## src/rtl/vga_pkg.sv

```systemverilog
// -----------------------------------------------------------------------------
// vga_pkg
// Shared definitions for the VGA scanout slice.
//   - 800x600@72 timing defaults (visible, porches, sync widths, polarities)
//   - derived default H_TOTAL / V_TOTAL
//   - bit positions of the R/G/B fields inside a 12-bit 4:4:4 colour word
//   - the raster-flag bundle carried through the read-latency delay line
//   - the colour generator for the built-in bar pattern
// -----------------------------------------------------------------------------
package vga_pkg;

    localparam int DEF_H_VISIBLE  = 800;
    localparam int DEF_H_FRONT    = 56;
    localparam int DEF_H_SYNC     = 120;
    localparam int DEF_H_BACK     = 64;
    localparam int DEF_V_VISIBLE  = 600;
    localparam int DEF_V_FRONT    = 37;
    localparam int DEF_V_SYNC     = 6;
    localparam int DEF_V_BACK     = 23;
    localparam bit DEF_H_POL      = 1'b1;
    localparam bit DEF_V_POL      = 1'b1;
    localparam int DEF_PIX_DIV    = 2;
    localparam int DEF_RD_LATENCY = 1;

    localparam int DEF_H_TOTAL = DEF_H_VISIBLE + DEF_H_FRONT + DEF_H_SYNC + DEF_H_BACK;
    localparam int DEF_V_TOTAL = DEF_V_VISIBLE + DEF_V_FRONT + DEF_V_SYNC + DEF_V_BACK;

    localparam int R_HI = 11;
    localparam int R_LO = 8;
    localparam int G_HI = 7;
    localparam int G_LO = 4;
    localparam int B_HI = 3;
    localparam int B_LO = 0;

    typedef struct packed {
        logic active;
        logic hs;
        logic vs;
    } raster_flags_t;

    // Bar i lights each colour channel fully when the matching index bit is
    // set, giving black at bar 0 through white at bar 7.
    function automatic logic [11:0] bar_colour(input logic [2:0] bar);
        return {{4{bar[2]}}, {4{bar[1]}}, {4{bar[0]}}};
    endfunction

endpackage

```

## src/rtl/vga_delay_line.sv

```systemverilog
// -----------------------------------------------------------------------------
// vga_delay_line
// Register chain of DEPTH stages, WIDTH bits wide, with synchronous reset to
// zero. DEPTH = 0 is a straight wire.
// Ports:
//   clk  - system clock
//   rst  - synchronous, active-high reset (clears every stage)
//   din  - value entering the chain
//   dout - value after DEPTH clk cycles
// -----------------------------------------------------------------------------
module vga_delay_line #(
    parameter int WIDTH = 1,
    parameter int DEPTH = 1
) (
    input  logic             clk,
    input  logic             rst,
    input  logic [WIDTH-1:0] din,
    output logic [WIDTH-1:0] dout
);

    generate
        if (DEPTH == 0) begin : g_wire
            assign dout = din;
        end else begin : g_chain
            logic [WIDTH-1:0] stage [DEPTH];

            always_ff @(posedge clk) begin
                if (rst) begin
                    for (int i = 0; i < DEPTH; i++) begin
                        stage[i] <= '0;
                    end
                end else begin
                    stage[0] <= din;
                    for (int i = 1; i < DEPTH; i++) begin
                        stage[i] <= stage[i-1];
                    end
                end
            end

            assign dout = stage[DEPTH-1];
        end
    endgenerate

endmodule

```

## src/rtl/vga_scanout.sv

```systemverilog
// -----------------------------------------------------------------------------
// vga_scanout
// Raster timing generator and pixel reader. Sweeps x/y as frame buffer read
// coordinates, realigns the blanking/sync decode with the returning colour,
// and drives registered sync and 4:4:4 RGB to the connector.
// Optional feature: define VGA_TEST_PATTERN_EN to replace colour_in with a
// built-in 8-bar pattern (bar index x[9:7]); sync/blanking are unchanged.
// Ports:
//   clk        - system clock (pixel rate is clk / PIX_DIV)
//   rst        - synchronous, active-high reset
//   x, y       - raw raster counters, used as frame buffer read column/row
//   colour_in  - frame buffer read data {R[11:8], G[7:4], B[3:0]}
//   frame_trig - one-clk pulse on the step into the first blanking line
//   hsync      - registered horizontal sync
//   vsync      - registered vertical sync
//   vga_r/g/b  - registered 4-bit colour channels
// -----------------------------------------------------------------------------
module vga_scanout
    import vga_pkg::*;
#(
    parameter int H_VISIBLE  = DEF_H_VISIBLE,
    parameter int H_FRONT    = DEF_H_FRONT,
    parameter int H_SYNC     = DEF_H_SYNC,
    parameter int H_BACK     = DEF_H_BACK,
    parameter int V_VISIBLE  = DEF_V_VISIBLE,
    parameter int V_FRONT    = DEF_V_FRONT,
    parameter int V_SYNC     = DEF_V_SYNC,
    parameter int V_BACK     = DEF_V_BACK,
    parameter bit H_POL      = DEF_H_POL,
    parameter bit V_POL      = DEF_V_POL,
    parameter int PIX_DIV    = DEF_PIX_DIV,
    parameter int RD_LATENCY = DEF_RD_LATENCY
) (
    input  logic        clk,
    input  logic        rst,
    output logic [10:0] x,
    output logic [9:0]  y,
    input  logic [11:0] colour_in,
    output logic        frame_trig,
    output logic        hsync,
    output logic        vsync,
    output logic [3:0]  vga_r,
    output logic [3:0]  vga_g,
    output logic [3:0]  vga_b
);

    localparam int H_TOTAL = H_VISIBLE + H_FRONT + H_SYNC + H_BACK;
    localparam int V_TOTAL = V_VISIBLE + V_FRONT + V_SYNC + V_BACK;

    localparam logic [10:0] X_LAST     = 11'(H_TOTAL - 1);
    localparam logic [9:0]  Y_LAST     = 10'(V_TOTAL - 1);
    localparam logic [9:0]  Y_TRIG     = 10'(V_VISIBLE - 1);
    localparam logic [10:0] HS_START   = 11'(H_VISIBLE + H_FRONT);
    localparam logic [10:0] HS_END     = 11'(H_VISIBLE + H_FRONT + H_SYNC);
    localparam logic [9:0]  VS_START   = 10'(V_VISIBLE + V_FRONT);
    localparam logic [9:0]  VS_END     = 10'(V_VISIBLE + V_FRONT + V_SYNC);
    localparam logic [2:0]  DIV_LAST   = 3'(PIX_DIV - 1);

    logic [2:0]    div;
    logic          pix_en;
    raster_flags_t flags_now;
    raster_flags_t flags_d;
    logic [11:0]   colour_sel;

    assign pix_en = (div == DIV_LAST);

    // Pixel divider and raster counters. x/y move once per pixel and are
    // left raw through blanking; the colour mask makes those reads harmless.
    always_ff @(posedge clk) begin
        if (rst) begin
            div <= '0;
            x   <= '0;
            y   <= '0;
        end else if (pix_en) begin
            div <= '0;
            if (x == X_LAST) begin
                x <= '0;
                y <= (y == Y_LAST) ? '0 : y + 10'd1;
            end else begin
                x <= x + 11'd1;
            end
        end else begin
            div <= div + 3'd1;
        end
    end

    // Pulse on the exact step from the last visible line into blanking.
    assign frame_trig = pix_en && (x == X_LAST) && (y == Y_TRIG);

    always_comb begin
        flags_now        = '0;
        flags_now.active = (x < 11'(H_VISIBLE)) && (y < 10'(V_VISIBLE));
        flags_now.hs     = (x >= HS_START) && (x < HS_END);
        flags_now.vs     = (y >= VS_START) && (y < VS_END);
    end

`ifdef VGA_TEST_PATTERN_EN
    // The bar index rides the same delay line as the flags so the pattern
    // stays locked to the blanking decode.
    logic [2:0] bar_d;
    logic       unused_colour_in;

    assign unused_colour_in = ^colour_in;

    vga_delay_line #(
        .WIDTH (6),
        .DEPTH (RD_LATENCY)
    ) u_align (
        .clk  (clk),
        .rst  (rst),
        .din  ({x[9:7], flags_now}),
        .dout ({bar_d, flags_d})
    );

    assign colour_sel = bar_colour(bar_d);
`else
    vga_delay_line #(
        .WIDTH (3),
        .DEPTH (RD_LATENCY)
    ) u_align (
        .clk  (clk),
        .rst  (rst),
        .din  (flags_now),
        .dout (flags_d)
    );

    assign colour_sel = colour_in;
`endif

    // Pin register: sync polarity applied here, colour blanked outside the
    // active region.
    always_ff @(posedge clk) begin
        if (rst) begin
            hsync <= ~H_POL;
            vsync <= ~V_POL;
            vga_r <= '0;
            vga_g <= '0;
            vga_b <= '0;
        end else begin
            hsync <= flags_d.hs ? H_POL : ~H_POL;
            vsync <= flags_d.vs ? V_POL : ~V_POL;
            vga_r <= flags_d.active ? colour_sel[R_HI:R_LO] : 4'h0;
            vga_g <= flags_d.active ? colour_sel[G_HI:G_LO] : 4'h0;
            vga_b <= flags_d.active ? colour_sel[B_HI:B_LO] : 4'h0;
        end
    end

endmodule

```

## config.mk

```make
export PLATFORM = asap7
export DESIGN_NAME = vga_scanout
export DESIGN_NICKNAME = d
export VERILOG_FILES = /design/src/rtl/vga_pkg.sv /design/src/rtl/vga_delay_line.sv /design/src/rtl/vga_scanout.sv
export SDC_FILE = /design/constraint.sdc
export NUM_CORES = 1
export LEC_CHECK = 0
export ABC_CLOCK_PERIOD_IN_PS = 350
export BUFFER_PORTS_ARGS = -buffer_cell BUFx2_ASAP7_75t_R
export CORE_ASPECT_RATIO = 0.6
export CORE_MARGIN = 1
export CORE_UTILIZATION = 30
export CORNER = TC
export CTS_CLUSTER_SIZE = 30
export DETAILED_ROUTE_END_ITERATION = 16
export GPL_TIMING_DRIVEN = 0
export PLACE_DENSITY_LB_ADDON = 0.1
export SETUP_SLACK_MARGIN = 20.0
export SLEW_MARGIN = 25
export SYNTH_ARGS = -nofsm -noshare
export SYNTH_HDL_FRONTEND = slang
export SYNTH_SLANG_ARGS = --single-unit
```

## constraint.sdc

```tcl
# times in ps, capacitances in fF
create_clock -name clk -period 350 [get_ports clk]
set_input_delay 70 -clock clk [delete_from_list [all_inputs] [get_ports clk]]
set_output_delay 70 -clock clk [all_outputs]
set_load 2 [all_outputs]
```

# After elaboration in Yosys (flattened, before gate mapping)
# Memories as Yosys holds them, arrays and structs flattened.
# Cells that the tools add are included.
# totals
ram_bits	3
regBits	38
output_inout_bits	36
mem_count	1
inputBits	14
# mem_list
name	words	width	rd	rd_ports_with_merged_regs	write_ports	line	rtl
u_align.g_chain.stage	1	3	1	0	1	vga_delay_line.sv:25	logic [WIDTH-1:0] stage [DEPTH];
# op_classes
eq_ne	4
mux	9
bitwise	1
order_cmp	6
n_reduce_logical	9
n_addsub	3
# op_table
operator	count
11-bit by 10-bit less-than comparator with 1-bit output (second input constant)	2
10-bit == test (second input constant)	2
10-bit less-than comparator (second input constant)	2
11-bit by 1-bit adder with 11-bit output (second input constant)	1
11-bit == test (second input constant)	1
11-bit by 10-bit greater-or-equal comparator with 1-bit output (second input constant)	1
11-bit 2-to-1 mux	1
10-bit by 1-bit adder with 10-bit output (second input constant)	1
10-bit greater-or-equal comparator (second input constant)	1
10-bit 2-to-1 mux	1
1-bit 2-to-1 mux	6
1-bit logical AND	5
2-bit OR reduction	2
3-bit by 1-bit adder with 3-bit output (second input constant)	1
3-bit by 1-bit == test with 1-bit output (second input constant)	1
3-bit 2-to-1 mux	1
3-bit OR reduction	1
2-bit AND reduction	1
1-bit NOT	1

# Depth between registers and ports, before layout
# logic_depth
ltp_word	3
mapped_depth	6
depth_no_buf	5

# By module
# Synthesis repeated with hierarchy kept, for this count alone.
# hier_totals
cells_unflattened	210
area_unflattened_um2	27.060
# modules_own_cells
mod	seq_area_each_um2	area_per_inst_um2	instances	cells_each
vga_scanout	11.081	25.544	1	200
vga_delay_line	0.875	1.516	1	10

# Worst setup path after synthesis
# Ideal clock, no wire load.
# synth_path
path_type	register -> output
from	reg x[4]
to	out frame_trig
path_stages_with_launch	6
n_path_buf	0
slack_ps	31.7
arrival_ps	248.3
t_required_ps	280.0
path_cell_list	DFFHQNx1 > INVx2 > OR4x1 > OR5x1 > OR5x1 > INVx1
# synth_between
elab_chain_len	3
# synth_lines
element	line	rtl
from (decl)	vga_scanout.sv:36	output logic [10:0] x,
from (signal assigned)	vga_scanout.sv:80	x <= x + 11'd1;
11-bit == test	vga_scanout.sv:88	assign frame_trig = pix_en && (x == X_LAST) && (y == Y_TRIG);
1-bit logical AND (2 in series)	vga_scanout.sv:88	
to (decl)	vga_scanout.sv:39	output logic frame_trig,
# Every way passes these cells.

# Worst setup path after layout
# layout_path
from	reg div[0]
to	out frame_trig
# layout_between
elab_chain_len	3
# layout_lines
element	line	rtl
from (decl)	vga_scanout.sv:59	logic [2:0] div;
from (signal assigned)	vga_scanout.sv:83	div <= div + 3'd1;
3-bit by 1-bit == test with 1-bit output	vga_scanout.sv:65	assign pix_en = (div == DIV_LAST);
1-bit logical AND (2 in series)	vga_scanout.sv:88	
# Every way passes these cells.

==> impl_metrics.yaml <==
timing:
  finalHoldViolations: 0
  rsz0062_at_grt: "true"
  setup_viol: 1
  fin_ws_ps: -26.1
  drv_slew: 0
  worst_slew_pin_slew_ps: 78.6
  fin_worst_skew_ps: 4.17
  timing.fmax_mhz: 2660
  period_minus_slack_ps: 376
  period_share_pct: 107
  whs_ps: 29.4
  maxSlewHeadroom_pct: 75.4
finish:
  final_common_cell: "BUFx2"
  final_cells: 325
  final_cell_mix: "BUFx2 (51), DFFHQNx1 (40), INVx1 (38)"
  syn_to_final_growth_pct: 28.1
  antenna_cells: 0
  drive_gt1_share_pct: 42.9
  fin_nets: 287
  finalInstanceArea_um2: 33.6
hold_path:
  hold_class: "primary input to register"
  min_from: "colour_in[6]"
  holdPathStages: 2
  holdPathEnd: "vga_g[2]$_SDFF_PP0_"
clocking:
  insertion_delay_ps: 57
  htree_levels: 2
  cts_buffer_depth: 2
  clock-sinks: 41
  holdBufCountCts: 0
  cts_tree: "built"
  numCtsBuffers: 5
  cts.reportedPaths.clkPinSlew_ps: 25
  cts_root_buf: "BUFx4"
global_routing:
  track_usage_pct: 5.31
  grt_max_degree: 13
  grt-ovfl-total: 0
  grt_pass1_vias: 1721
  grt_pass1_wl_um: 844
placed_design:
  place_area_um2: 31.2
  dp_cells: 303
  port_buffers: 48
  post-dp-hpwl_um: 404
  globalplace.congestion: 0.514
synthesis:
  synth_nets: 217
  ys_seq_area_share_pct: 45.6
  yosysWarningCount: 1
  synth_area_leaders: "DFFHQNx1 (46%), AND2x2 (6.3%), INVx1 (6.3%)"
  yosysTopAreaCellShare_pct: 45.6
  syn_avg_cell_area_um2: 0.129
  synthCells: 203
  netlist-cell-type-count: 27
  synthesis.area_um2: 26.2
  ys_ff_latch: 41
  yosysTopAreaCell: "DFFHQNx1"
floorplanning:
  core_area_um2: 84.2
  die_y_um: 9.24
  die_width_um: 14.1
  ios: 50
  rows: 26
  initial_core_util_pct: 31.1
  dieArea_um2: 130
power:
  power_frac_comb_pct: 6.8
  power.internal_uw: 188
  switching_power_uw: 54.3
  power.density_nw_per_um2: 7210
  power.leakage_nw: 34.0
  p_sw_share_pct: 22.4
  p_clk_share_pct: 34.8
  p_seq_share_pct: 58.4
  worst_ir_drop_vdd_mv: 1.59
setup_path:
  arrival_ps: 306
  r2r-start: "x[3]$_SDFFE_PP0P_"
  rr_endpoint: "y[7]$_SDFFE_PP0P_"
  worstSetupStartpointType: "register"
  critPathCaptureType: "output port"
  crit_path_start: "div[0]$_SDFF_PP0_"
  criticalPathCategory: "register to output port"
  reg2reg_slack_ps: 49
  rr_worst_depth: 6
  crit_required_ps: 280
  path_max_fanout: 5
detailed_routing:
  wl_um: 544
  firstDrtPassIters: 2
  vias: 1913
  drc: 0
  avgRoutedWirePerCell_um: 1.67
  antenna_left: 0
  routed_via_density: 5.89
  drtIter0Drc: 27
run_status:
  status: "finished with violations"
  violations: "setup timing"
job:
  max_cap_violations: 0
==> layout make-up <==
type	count	area, um^2
Buffer	8	0.758
Clock buffer	6	0.714
Clock inverter	1	0.0729
Fill cell	426	50.6
Inverter	39	1.72
Multi-Input combinational cell	115	12.0
Sequential cell	41	12.0
Tap cell	52	1.52
Timing Repair Buffer	63	4.83
==> kinds of logic after synthesis <==
kind of cell    Yosys count  share of synthesized area, %
compound gates           18                          7.96
flops                    41                          45.6
xor+xnor                  8                          5.12
buf+inv                  47                          9.13
simple gates             89                          32.2
==> power groups by stage <==
stage	registers, mW	logic (mW)	clock network, mW
2_1_floorplan	0.147	0.00939	0
3_3_place_gp	0.147	0.0151	0
3_5_place_dp	0.147	0.0151	0
4_1_cts	0.142	0.0153	0.0868
5_1_grt	0.142	0.0175	0.0898
6_report	0.141	0.0165	0.0841
==> registers in the layout (all words and copies together) (netlist names) <==
name,cells
vga_g,4
y,10
u_align.g_chain.stage,3
hsync,1
x,11
vga_r,4
vga_b,4
div,3
vsync,1
==> how the worst max path moves through the flow <==
stage | cells after the start | to | slack (ps)
floorplan | 5 | frame_trig | 32
global placement | 6 | frame_trig | 6
detailed placement | 6 | frame_trig | 6
CTS | 6 | frame_trig | -30
global route | 6 | frame_trig | -35
finish | 6 | frame_trig | -26
==> worst max-delay path, stage by stage (launching register included) <==
cell and delay, ps:
DFFHQNx1 55, BUFx6f 23, OR5x1 50, OR5x1 49
OR5x1 45, INVx1 10, BUFx3 18
==> metrics by stage <==
step,worst slack [ps],util [%],power [mW],setup TNS (ps)
finish,-26.1,39.9,0.242,-26.1
global route,-34.6,39.9,0.249,-34.6
CTS,-30.4,39.4,0.244,-30.4
detailed placement,6.38,37.1,0.162,0
global placement,5.67,37.1,0.162,0
floorplan,31.7,-,0.157,0
==> synthesized netlist by cell type <==
library cell,number
AND5x1,2
INVx2,1
XNOR2x2,4
AND3x2,2
INVx1,38
OR4x2,3
AO21x1,2
XNOR2x1,4
OR4x1,7
NAND2x1,11
AOI221x1,1
BUFx3,1
NAND3x1,1
AOI21x1,5
OA21x2,3
AND2x2,19
OR2x2,5
BUFx6f,1
BUFx2,6
NOR2x1,5
NOR3x1,1
OR5x1,7
OAI21x1,7
OR3x1,13
AND3x1,12
DFFHQNx1,41
AND4x1,1
==> timing repair <==
item	in CTS	in global routing
endpoints found under the hold margin	0	0
setup endpoints to repair	1	1
setup buffers	11	4
resized for setup	5	1
pin swaps	5	2
==> routing by layer <==
layer / wire length [um] / GRT usage (%) / share of wire [%] / up-vias
M5: 20 / 2.06 / 3.7 / 0
M3: 213 / 8.15 / 39 / 91
M6: 0 / 0 / 0 / 0
M1: - / - / - / 791
M7: 0 / 0 / 0 / -
M4: 43 / 2.32 / 7.9 / 27
M2: 266 / 13.8 / 49 / 1004
No activity file was read; power rests on OpenSTA's default activity.
